**config.mk**
```make
export PLATFORM = ihp-sg13g2
export DESIGN_NAME = vgm_opl_writer
export DESIGN_NICKNAME = d
export VERILOG_FILES = /design/src/rtl/vgm_pkg.sv /design/src/rtl/vgm_wait_timer.sv /design/src/rtl/vgm_opl_writer.sv
export SDC_FILE = /design/constraint.sdc
export NUM_CORES = 1
export LEC_CHECK = 0
export ABC_AREA = 1
export BUFFER_PORTS_ARGS = -buffer_cell sg13g2_buf_2
export CAP_MARGIN = 20
export CORE_MARGIN = 22
export CORE_UTILIZATION = 53
export DETAILED_ROUTE_END_ITERATION = 12
export PLACE_DENSITY = 0.77
export REMOVE_ABC_BUFFERS = 1
export SLEW_MARGIN = 10
export SYNTH_ARGS = -nofsm -noshare
export SYNTH_HDL_FRONTEND = slang
export SYNTH_SLANG_ARGS = --single-unit
```
**constraint.sdc**
```tcl
create_clock -name in_clk -period 1.4 [get_ports in_clk]
set_input_delay 0.35 -clock in_clk [delete_from_list [all_inputs] [get_ports in_clk]]
set_output_delay 0.35 -clock in_clk [all_outputs]
set_load 0.02 [all_outputs]
```
**src/rtl/vgm_pkg.sv**
```systemverilog
// rtl/vgm_pkg.sv - VGM opcode constants, wait constants and sequencer state type
package vgm_pkg;

  localparam logic [7:0] OP_YM3812  = 8'h5A;
  localparam logic [7:0] OP_WAIT_N  = 8'h61;
  localparam logic [7:0] OP_WAIT_60 = 8'h62;
  localparam logic [7:0] OP_WAIT_50 = 8'h63;
  localparam logic [7:0] OP_END     = 8'h66;
  localparam logic [3:0] OP_WAIT_SHORT = 4'h7;

  localparam int unsigned WAIT_60_N = 735;
  localparam int unsigned WAIT_50_N = 882;

  typedef enum logic [2:0] {
    S_OP   = 3'd0,
    S_ARG  = 3'd1,
    S_WR   = 3'd2,
    S_GAP  = 3'd3,
    S_WAIT = 3'd4,
    S_HALT = 3'd5
  } state_t;

  function automatic logic is_wait_short(input logic [7:0] op);
    return op[7:4] == OP_WAIT_SHORT;
  endfunction

endpackage

```
**src/rtl/vgm_wait_timer.sv**
```systemverilog
// rtl/vgm_wait_timer.sv - loadable sample-wait down-counter with tick enable
module vgm_wait_timer #(
  parameter int WAIT_W = 16
) (
  input  logic              in_clk,
  input  logic              in_rst_n,
  input  logic              in_load,
  input  logic [WAIT_W-1:0] in_load_val,
  input  logic              in_en,
  output logic              out_zero,
  output logic              out_expire
);

  localparam logic [WAIT_W-1:0] CNT_ONE = WAIT_W'(1);

  logic [WAIT_W-1:0] count_q;

  always_ff @(posedge in_clk) begin
    if (!in_rst_n) begin
      count_q <= '0;
    end else if (in_load) begin
      count_q <= in_load_val;
    end else if (in_en && (count_q != '0)) begin
      count_q <= count_q - CNT_ONE;
    end
  end

  assign out_zero   = (count_q == '0);
  // Expiry is the tick that consumes the last remaining count.
  assign out_expire = in_en && (count_q == CNT_ONE);

endmodule

```
**src/rtl/vgm_opl_writer.sv**
```systemverilog
// rtl/vgm_opl_writer.sv - VGM byte-stream sequencer driving the OPL2 register-write port
module vgm_opl_writer
  import vgm_pkg::*;
#(
  parameter int WR_HOLD = 4,
  parameter int WR_GAP  = 4,
  parameter int WAIT_W  = 16
) (
  input  logic       in_clk,
  input  logic       in_rst_n,
  input  logic [7:0] in_data,
  input  logic       in_valid,
  output logic       out_ready,
  input  logic       in_tick,
  output logic [7:0] out_reg,
  output logic [7:0] out_val,
  output logic       out_wr,
  output logic       out_busy,
  output logic       out_done,
  output logic       out_err
);

  localparam int PH_MAX = (WR_HOLD > WR_GAP) ? WR_HOLD : WR_GAP;
  localparam int PH_W   = (PH_MAX > 1) ? $clog2(PH_MAX) : 1;
  localparam logic [PH_W-1:0] HOLD_LAST = PH_W'(WR_HOLD - 1);
  localparam logic [PH_W-1:0] GAP_LAST  = PH_W'(WR_GAP - 1);
  localparam logic [PH_W-1:0] PH_ONE    = PH_W'(1);

  state_t            state, state_nxt;
  logic [7:0]        op_q, arg0_q, reg_q, val_q;
  logic              arg_idx_q;
  logic [PH_W-1:0]   phase_q;
  logic              done_q, err_q;

  logic              xfer;
  logic              take_op, take_arg0, latch_wr, set_done, set_err;
  logic              wt_load, wt_en, wt_zero, wt_expire;
  logic [WAIT_W-1:0] wt_load_val, wait_n_trunc;
  logic [4:0]        short_n;

  assign out_ready    = (state == S_OP) || (state == S_ARG);
  assign out_busy     = !((state == S_OP) || (state == S_HALT));
  assign out_wr       = (state == S_WR);
  assign out_reg      = reg_q;
  assign out_val      = val_q;
  assign out_done     = done_q;
  assign out_err      = err_q;

  assign xfer         = in_valid && out_ready;
  assign wt_en        = in_tick && (state == S_WAIT);
  assign short_n      = {1'b0, in_data[3:0]} + 5'd1;
  // Little-endian 16-bit wait, cut to the counter width.
  assign wait_n_trunc = WAIT_W'({in_data, arg0_q});

  vgm_wait_timer #(
    .WAIT_W(WAIT_W)
  ) u_wait_timer (
    .in_clk      (in_clk),
    .in_rst_n    (in_rst_n),
    .in_load     (wt_load),
    .in_load_val (wt_load_val),
    .in_en       (wt_en),
    .out_zero    (wt_zero),
    .out_expire  (wt_expire)
  );

  always_ff @(posedge in_clk) begin
    if (!in_rst_n) begin
      state <= S_OP;
    end else begin
      state <= state_nxt;
    end
  end

  always_comb begin
    state_nxt   = state;
    take_op     = 1'b0;
    take_arg0   = 1'b0;
    latch_wr    = 1'b0;
    set_done    = 1'b0;
    set_err     = 1'b0;
    wt_load     = 1'b0;
    wt_load_val = '0;

    case (state)
      S_OP: begin
        if (xfer) begin
          take_op = 1'b1;
          case (in_data)
            OP_YM3812, OP_WAIT_N: state_nxt = S_ARG;
            OP_WAIT_60: begin
              wt_load     = 1'b1;
              wt_load_val = WAIT_W'(WAIT_60_N);
              state_nxt   = S_WAIT;
            end
            OP_WAIT_50: begin
              wt_load     = 1'b1;
              wt_load_val = WAIT_W'(WAIT_50_N);
              state_nxt   = S_WAIT;
            end
            OP_END: begin
              set_done  = 1'b1;
              state_nxt = S_HALT;
            end
            default: begin
              if (is_wait_short(in_data)) begin
                wt_load     = 1'b1;
                wt_load_val = WAIT_W'(short_n);
                state_nxt   = S_WAIT;
              end else begin
                set_err   = 1'b1;
                state_nxt = S_HALT;
              end
            end
          endcase
        end
      end
      S_ARG: begin
        if (xfer) begin
          if (!arg_idx_q) begin
            take_arg0 = 1'b1;
          end else if (op_q == OP_YM3812) begin
            latch_wr  = 1'b1;
            state_nxt = S_WR;
          end else if (wait_n_trunc == '0) begin
            state_nxt = S_OP;
          end else begin
            wt_load     = 1'b1;
            wt_load_val = wait_n_trunc;
            state_nxt   = S_WAIT;
          end
        end
      end
      S_WR: begin
        if (phase_q == HOLD_LAST) state_nxt = S_GAP;
      end
      S_GAP: begin
        if (phase_q == GAP_LAST) state_nxt = S_OP;
      end
      S_WAIT: begin
        if (wt_expire || wt_zero) state_nxt = S_OP;
      end
      S_HALT: state_nxt = S_HALT;
      default: state_nxt = S_OP;
    endcase
  end

  always_ff @(posedge in_clk) begin
    if (!in_rst_n) begin
      op_q      <= '0;
      arg0_q    <= '0;
      arg_idx_q <= 1'b0;
      reg_q     <= '0;
      val_q     <= '0;
      phase_q   <= '0;
      done_q    <= 1'b0;
      err_q     <= 1'b0;
    end else begin
      if (take_op) begin
        op_q      <= in_data;
        arg_idx_q <= 1'b0;
      end
      if (take_arg0) begin
        arg0_q    <= in_data;
        arg_idx_q <= 1'b1;
      end
      // Address and data move together with the strobe rise and then hold.
      if (latch_wr) begin
        reg_q <= arg0_q;
        val_q <= in_data;
      end
      if (state_nxt != state) begin
        phase_q <= '0;
      end else if ((state == S_WR) || (state == S_GAP)) begin
        phase_q <= phase_q + PH_ONE;
      end
      if (set_done) done_q <= 1'b1;
      if (set_err)  err_q  <= 1'b1;
    end
  end

endmodule
```
Yosys cells after proc, flatten, opt, wreduce, memory -nomap -nowiden
Cells that the tools add are included.
{ "word_totals": {"ff_bits": 56, "input_bits": 12, "output_inout_bits": 21, "wordCells": 96} }
{ "classes": {"n_addsub": 3, "eq_ne": 15, "n_mux": 47, "bitwise": 1, "reduce_logical": 20} }
{ "op_table": {"columns": ["cell", "n"], "rows": [
  ["$mux W16", 6],
  ["$eq A8 B7 Y1 const B", 6],
  ["$logic_not A16 Y1", 2],
  ["$pmux W16 S2", 1],
  ["$pmux W10 S3", 1],
  ["$mux W1", 25],
  ["$mux W3", 8],
  ["$pmux W3 S6", 1],
  ["$eq A16 B1 Y1 const B", 1],
  ["$reduce_bool A16 Y1", 1],
  ["$sub A16 B1 Y16 const B", 1],
  ["$mux W10", 1],
  ["$pmux W3 S3", 1],
  ["$eq A3 B2 Y1 const B", 2],
  ["$eq A3 B3 Y1 const B", 2],
  ["$reduce_or A2 Y1", 3],
  ["$add A4 B1 Y5 const B", 1],
  ["$mux W5", 1],
  ["$reduce_or A5 Y1", 1],
  ["$eq A4 B3 Y1 const B", 1],
  ["$logic_and A1 B1 Y1", 4],
  ["$logic_or A1 B1 Y1", 4],
  ["$pmux W1 S2", 2],
  ["$reduce_bool A2 Y1", 2],
  ["8 further kinds", 8]
]} }

Depth between registers and ports, before layout
Gate-level depths: netlist of the first run.
{ "logic_depth": {"depth_word": 8, "mapped_depth": 11, "ltp_nobuf": 11} }

Cells and area by module
Synthesis of the first run repeated with hierarchy kept, for this count alone.
{ "unflattened": {"hier_cells": 447, "hier_area_um2": 5936.5} }
{ "by_module_without_submodules": {"columns": ["mod", "n_inst", "cells_per_inst", "area_each_um2", "seq_area_each_um2"], "rows": [
  ["vgm_opl_writer", 1, 296, 3998.9, 1959.6],
  ["vgm_wait_timer", 1, 151, 1937.7, 783.8]
]} }

Worst setup path before layout of the first run
OpenSTA, ideal clock, no wires.
{ "synth_path": {"path_type": "input to register", "start": "input in_valid", "end": "register u_wait_timer.count_q[2]", "setup_time_ns": 0.119, "t_arrival_ns": 1.211, "required_ns": 1.281, "setup_slack_ns": 0.070, "path_stages": 11, "n_path_buf": 1, "path_cell_list": "inv_1 nor3_2 nand2_2 nor2_1 nand2_1 nand2_1 a21oi_2 buf_1 a21oi_1 nand2_1 nor2b_1"} }
{ "synth_via": {"elab_chain_len": 4, "elab_cells_between_ends": 9, "cone_classes": "7 x mux; 2 x reduce/logical"} }
{ "synth_lines": {"columns": ["item", "line_no", "text"], "rows": [
  ["start, declared", "vgm_opl_writer.sv:12", "input logic in_valid,"],
  ["$logic_and A1 B1 Y1 *", "vgm_opl_writer.sv:49", "assign xfer = in_valid && out_ready;"],
  ["$mux W16 (tied with other cells)", "vgm_opl_writer.sv:119", "if (xfer) begin"],
  ["$pmux W16 S2 / $pmux W1 S2 (equally long branches)", "vgm_opl_writer.sv:85", "case (state)"],
  ["$mux W16 / $reduce_bool A2 Y1 (equally long branches)", null, null],
  ["end signal, assigned", "vgm_wait_timer.sv:22", "count_q <= in_load_val;"],
  ["end signal, assigned", "vgm_wait_timer.sv:24", "count_q <= count_q - CNT_ONE;"],
  ["end, declared", "vgm_wait_timer.sv:16", "logic [WAIT_W-1:0] count_q;"]
]} }
Mark *: on every way between the ends. The rest lies on a longest branch, timed or not.
A chain may end at the register's enable or synchronous reset.

Worst setup path after layout of the first run
{ "layout_path": {"start": "register u_wait_timer.count_q[1]", "end": "register u_wait_timer.count_q[7]"} }
{ "layout_via": {"elab_chain_len": 3, "elab_cells_between_ends": 6, "cone_classes": "1 x add/sub; 2 x mux; 3 x reduce/logical"} }
{ "layout_lines": {"columns": ["item", "line_no", "text"], "rows": [
  ["$sub A16 B1 Y16 / $reduce_bool A16 Y1 (equally long branches)", "vgm_wait_timer.sv:24, vgm_wait_timer.sv:23", null],
  ["$mux W16 / $logic_and A1 B1 Y1 (equally long branches)", "vgm_wait_timer.sv:23", "end else if (in_en && (count_q != '0)) begin"],
  ["$mux W16 / $reduce_bool A2 Y1 (equally long branches)", null, null]
]} }
Several ways; a longest one is shown, not always the timed one. The select of a mux whose other input is x is not followed.

==> metrics.txt, run 1 <==
final setup violating endpoints 0; min-delay worst type reg -> reg; Clk Latency, worst-skew pair between 0.2 and 0.25 ns; launching element type of the critical path flop; Worst Path Arrival 1.47 ns; number of max-fanout violations in the final report 0; beginning of the worst register-to-register path u_wait_timer.count_q[1]; Pins Over Slew Limit 0; core footprint 0.0106 mm^2; buffers added on ports 32; weighted congestion at the end of routability-driven global placement ~0.5; average footprint of a synthesized cell 13.7 um^2; Worst Skew 0.00686 ns; number of antenna violations at the first check in global routing 0; static leakage power 0.245 uW; WL/cell around 19 um; maximum clock frequency 0.735 GHz; Std-Cell Rows 27; required time of the critical path 1.51 ns; number of vias in the routed layout 3152; number of tap cells added at floorplan 0; RSZ-0062 raised after global routing true; DP Wirelength between 9000 and 10000 um; cell count of the worst reg-to-reg path 9; number of levels the H-tree was split into 3; Least-Margin Pin Slew ~0.24 ns; FF-to-FF setup slack 0.04 ns; area share of the largest cell type after synthesis 0.474; Max clock buf depth 2; Largest register FFs 16; worst reg2reg endpoint u_wait_timer.count_q[7]; largest area contributor in the synthesized netlist dfrbpq_1; Post-Synthesis Cell Area 0.00578 mm^2; global route total overflow 0; number of global-route vias before repair about 3100; post-route DRC violation count 0; diode count 0; fin worst setup slack about 0.04 ns; clock tree from TritonCTS built; antenna-violating nets left 0; gate count after technology mapping approximately 420; count of pins on the block boundary 33; area growth from synthesis to layout 23.4%; crit end category flop; post-route fraction of the period consumed by the critical path 0.972; initial standard-cell utilization of the core 0.544; Seq cells post-synth 56; number of buffers inserted during clock tree synthesis 9; placed instance count 565; launch instance of the worst min-delay path out_reg[7]; maximum number of pins on one net before global-route repair 9; Warnings, synthesis 1; commonest cells in the synthesized netlist 61 x o21ai_1, 56 x dfrbpq_1, 56 x inv_1; part of the Yosys area used for sequential elements 0.474; end of the worst hold path out_reg[7]; type of the worst setup path reg -> reg; maximum vdd drop 14.2 mV; library cell with the highest instance count after synthesis o21ai_1; worst slack at placement -0.102 ns; detail-routed via count per cell 5.40; die width 148 um; Total Power Consumption around 4300 uW; fin cells about 580; Layout Nets 598; Routed WL 11200 um; distinct cell type count after synthesis 29; minimum clock period after layout roughly 1.4 ns; DIE HEIGHT 148 um; global-route wire length before repair 18000 um; Total Negative Setup Slacks 0 ns; top fanout value on the critical path 7; number of instances on the worst hold path 2; top flip-flop cell by instance count after synthesis dfrbpq_1; starting DRC count in detailed routing 236; length of the first detailed-routing pass in iterations 4; Final Util 0.671; Max-cap violations 0; worst-case headroom to the max-slew limit 0.904; Hold Violations, Final 0; most flop-heavy register u_wait_timer.count_q; cell types with the largest area share after synthesis dfrbpq_1 47%, o21ai_1 9.6%, a21oi_1 8.3%; Clock Root Buffer buf_4; power density relative to cell area 608 mW/mm^2; area enclosed by the die boundary about 0.022 mm^2; sink count of the clock tree 56; status completed; CTS clk-pin slew, worst paths ~0.05 ns; total global routing track utilization 0.0713; fraction of final layout cells sized beyond drive strength 1 0.128
through the flow:
step	instance area (um^2)	hold WS, ns
after floorplan	6050	0.266
after global placement	6910	0.274
after detailed placement	6910	0.278
after CTS	7050	0.293
after global routing	7140	0.306
final	7140	0.288
kinds of logic after synthesis:
kind of cell,count (synthesis),synth area share
xor gates and xnor gates,6,0.0151
other,1,0.00125
DFF,56,0.474
buffers and inverters,73,0.0772
and+or+nand+nor,169,0.249
AOI/OAI and AO/OA,116,0.183
cells in the final DEF (no fill, tap or decap), drive strengths merged:
| master | n |
|---|---|
| buf | 124 |
| o21ai | 61 |
| inv | 57 |
| tiehi | 56 |
| dfrbpq | 56 |
| a21oi | 54 |
| nand2 | 49 |
| nor2 | 48 |
| nand3 | 29 |
| nor3 | 13 |
| nor2b | 11 |
| nand2b | 7 |
| xnor2 | 5 |
| nor4 | 5 |
| nand4 | 3 |
| or2 | 1 |
| nand3b | 1 |
| and2 | 1 |
| a22oi | 1 |
| xor2 | 1 |
| and3 | 1 |
critical path: stages, from the launching register on:
cell      delay, ns
dfrbpq_2       0.21
nor2_2         0.09
nand3_1        0.14
nor4_2         0.22
nand2_2        0.10
nand3_1        0.08
nand2_2        0.11
buf_2          0.14
nand2_1        0.04
nor2b_1        0.10
what timing repair did:
item                                    CTS  global route
setup buffers                             2             9
resized for setup                         0            11
pin swaps                                 1             7
hold buffers                              0             0
endpoints found under the setup margin    4            18
layer usage:
metal   wire length [um]  GRT usage  vias to the layer above
Metal1                 -          -                     1701
Metal2              6040      0.191                     1370
Metal3              4610      0.105                       79
Metal4               482          0                        2
Metal5                46          0                        -
worst max-delay path by stage:
stage | from | endpoint
2_1_floorplan | state[1] | u_wait_timer.count_q[0]
3_3_place_gp | in_data[7] | u_wait_timer.count_q[12]
3_5_place_dp | in_data[4] | u_wait_timer.count_q[10]
4_1_cts | u_wait_timer.count_q[1] | u_wait_timer.count_q[11]
5_1_grt | u_wait_timer.count_q[1] | u_wait_timer.count_q[10]
6_report | u_wait_timer.count_q[1] | u_wait_timer.count_q[7]
cell type report:
class	instances	area, um^2
fillers	572	3490
flip-flops and latches	56	2750
multi-input cells	291	2600
repair buffers	115	940
tie cells	56	406
inverters	57	314
clock buffers	9	131
power by group:
| group | internal, uW | switching [uW] |
|---|---|---|
| Combinational | 548 | 731 |
| Sequential | 2400 | 98.3 |
| Clock | 237 | 322 |
| Total | 3190 | 1150 |
No activity file was read; power rests on OpenSTA's default activity.
==> run 2, diff against run 1 <==
--- a/config.mk
+++ b/config.mk
@@ -9,9 +9,9 @@
 export BUFFER_PORTS_ARGS = -buffer_cell sg13g2_buf_2
 export CAP_MARGIN = 20
 export CORE_MARGIN = 22
-export CORE_UTILIZATION = 53
+export CORE_UTILIZATION = 55
 export DETAILED_ROUTE_END_ITERATION = 12
-export PLACE_DENSITY = 0.77
+export PLACE_DENSITY_LB_ADDON = 0.25
 export REMOVE_ABC_BUFFERS = 1
 export SLEW_MARGIN = 10
 export SYNTH_ARGS = -nofsm -noshare
==> constraint.sdc (replaced) <==
create_clock -name in_clk -period 1.5 [get_ports in_clk]
set_input_delay 0.375 -clock in_clk [delete_from_list [all_inputs] [get_ports in_clk]]
set_output_delay 0.375 -clock in_clk [all_outputs]
set_load 0.02 [all_outputs]
==> run 2 against run 1 <==
  * Sequential power is 6% lower
  * Global-route usage rose by 0.066 points
  * Die area is 2.6% lower
  * Critical path type unchanged
  * Critical endpoint is now u_wait_timer.count_q[10]
==> metrics.txt, run 2 (synthesis gave the netlist of run 1 again) <==
placed instance count 546 (was 565); clock tree from TritonCTS built (unchanged); worst-case headroom to the max-slew limit 0.895 (was 0.904); Max clock buf depth 2 (unchanged); Max-cap violations 0 (unchanged); global-route wire length before repair 17700 um (was 18000 um); Hold Violations, Final 0 (unchanged); Clock Root Buffer buf_4 (unchanged); initial standard-cell utilization of the core 0.576 (was 0.544); starting DRC count in detailed routing 210 (was 236); Pins Over Slew Limit 0 (unchanged); Worst Skew 0.00916 ns (was 0.00686 ns); commonest non-fill, non-tap cell in the layout o21ai_1 (was buf_1); total global routing track utilization 0.0720 (was 0.0713); length of the first detailed-routing pass in iterations 4 (unchanged); maximum clock frequency 0.714 GHz (was 0.735 GHz); antenna-violating nets left 0 (unchanged); buffers added on ports 32 (unchanged); maximum vdd drop 5.60 mV (was 14.2 mV); most frequent cells in the layout 61 x o21ai_1, 56 x inv_1, 56 x dfrbpq_1, 56 x tiehi, 53 x a21oi_1 (was 69 x buf_1, 61 x o21ai_1, 56 x tiehi, 55 x inv_1, 55 x dfrbpq_1); core footprint 0.0100 mm^2 (was 0.0106 mm^2); Worst Path Arrival 1.52 ns (was 1.47 ns); post-route fraction of the period consumed by the critical path 0.934 (was 0.972); DIE HEIGHT 147 um (was 148 um); number of tap cells added at floorplan 0 (unchanged); CTS clk-pin slew, worst paths 0.05 ns (about the same); number of buffers inserted during clock tree synthesis 9 (unchanged); die width 147 um (was 148 um); Routed WL 11100 um (was 11200 um); static leakage power 0.220 uW (was 0.245 uW); minimum clock period after layout 1.40 ns (was 1.36 ns); most flop-heavy register u_wait_timer.count_q (unchanged); maximum number of pins on one net before global-route repair 9 (unchanged); number of fill cells in the layout 532 (was 572); area enclosed by the die boundary 0.0215 mm^2 (was 0.0220 mm^2); WL/cell 20.0 um (was 19.1 um); count of pins on the block boundary 33 (unchanged); fraction of final layout cells sized beyond drive strength 1 0.117 (was 0.128); number of vias in the routed layout 3089 (was 3152); weighted congestion at the end of routability-driven global placement 0.503 (was 0.488); number of global-route vias before repair 3035 (was 3143); status completed (unchanged); crit end category flop (unchanged); Clk Latency, worst-skew pair 0.24 ns (was 0.23 ns); Layout Nets 570 (was 598); post-route DRC violation count 0 (unchanged); power density relative to cell area 575 mW/mm^2 (was 608 mW/mm^2); min-delay worst type reg -> reg (unchanged); Largest register FFs 16 (unchanged); number of max-fanout violations in the final report 0 (unchanged); global route total overflow 0 (unchanged); diode count 0 (unchanged); number of antenna violations at the first check in global routing 0 (unchanged); type of the worst setup path reg -> reg (unchanged); Std-Cell Rows 26 (was 27); final setup violating endpoints 0 (unchanged); DP Wirelength 9070 um (was 9090 um); number of levels the H-tree was split into 3 (unchanged); Least-Margin Pin Slew 0.262 ns (was 0.241 ns); launching element type of the critical path flop (unchanged); sink count of the clock tree 56 (unchanged); fin cells 556 (was 584); required time of the critical path 1.62 ns (was 1.51 ns); area growth from synthesis to layout 19.9% (was 23.4%); Total Power Consumption 3990 uW (was 4340 uW); top fanout value on the critical path 6 (was 7); detail-routed via count per cell 5.56 (was 5.40)
## run 2: cell count changes in the layout (fill, tap and decap cells not counted), moves of 2 or more
| cell | change |
|---|---|
| nor2_2 | -2 |
| buf_8 | +2 |
| buf_1 | -22 |
| buf_4 | -3 |
| buf_2 | -5 |
| nor2_1 | +2 |
## run 2: what timing repair did
item	CTS	global route
hold buffers	0	0
setup buffers	0	1
endpoints found under the setup margin	0	16
resized for setup	0	2
## run 2: power breakdown
part | internal (uW) | total [uW] | switching [uW]
Combinational | 452 | 1110 | 657
Sequential | 2240 | 2350 | 108
Clock | 221 | 528 | 306
Total | 2910 | 3990 | 1070
## run 2: path summary, 6_finish.rpt
path | cells past startpoint | startpoint | slack, ns | to
max | 9 | u_wait_timer.count_q[8] | 0.1 | u_wait_timer.count_q[10]
min | 2 | out_reg[5] | 0.29 | out_reg[5]
max reg2reg | 9 | u_wait_timer.count_q[8] | 0.1 | u_wait_timer.count_q[10]
min reg2reg | 2 | out_reg[5] | 0.29 | out_reg[5]
## run 2: critical path, cell delays in order, from the launching register on
cell	delay (ns)
dfrbpq_1	0.25
nor4_2	0.21
nor2b_1	0.19
nand2_2	0.09
nand3_1	0.10
nand2_2	0.13
buf_8	0.11
o21ai_1	0.07
nor2_1	0.08
nor2_1	0.05
## run 2: per-stage QoR
| stage | hold slack [ns] | setup WS [ns] | cell area (um^2) | setup TNS, ns | utilization |
|---|---|---|---|---|---|
| finish | 0.289 | 0.0994 | 6930 | 0 | 0.690 |
| detailed placement | 0.279 | -0.0382 | 6780 | -0.361 | 0.675 |
| CTS | 0.294 | 0.0616 | 6910 | 0 | 0.688 |
| global placement | 0.274 | 0.0228 | 6780 | 0 | 0.675 |
| floorplan | 0.266 | -0.0660 | 6050 | -0.356 | - |
| global route | 0.304 | -0.0260 | 6930 | -0.0260 | 0.690 |
## run 2: metal layers
metal | vias to the layer above | track usage | wire length (um)
Metal2 | 1363 | 0.190 | 6060
Metal3 | 72 | 0.108 | 4690
Metal1 | 1652 | - | -
Metal4 | 2 | 0 | 349
Metal5 | - | 0 | 5
## run 2: area by class of cell
| cell class | instances | area, um^2 | area share |
|---|---|---|---|
| multi-input cells | 291 | 2600 | 0.375 |
| tie cells | 56 | 406 | 0.0586 |
| clock buffers | 9 | 131 | 0.0188 |
| flip-flops and latches | 56 | 2740 | 0.396 |
| inverters | 57 | 312 | 0.0450 |
| repair buffers | 87 | 738 | 0.107 |
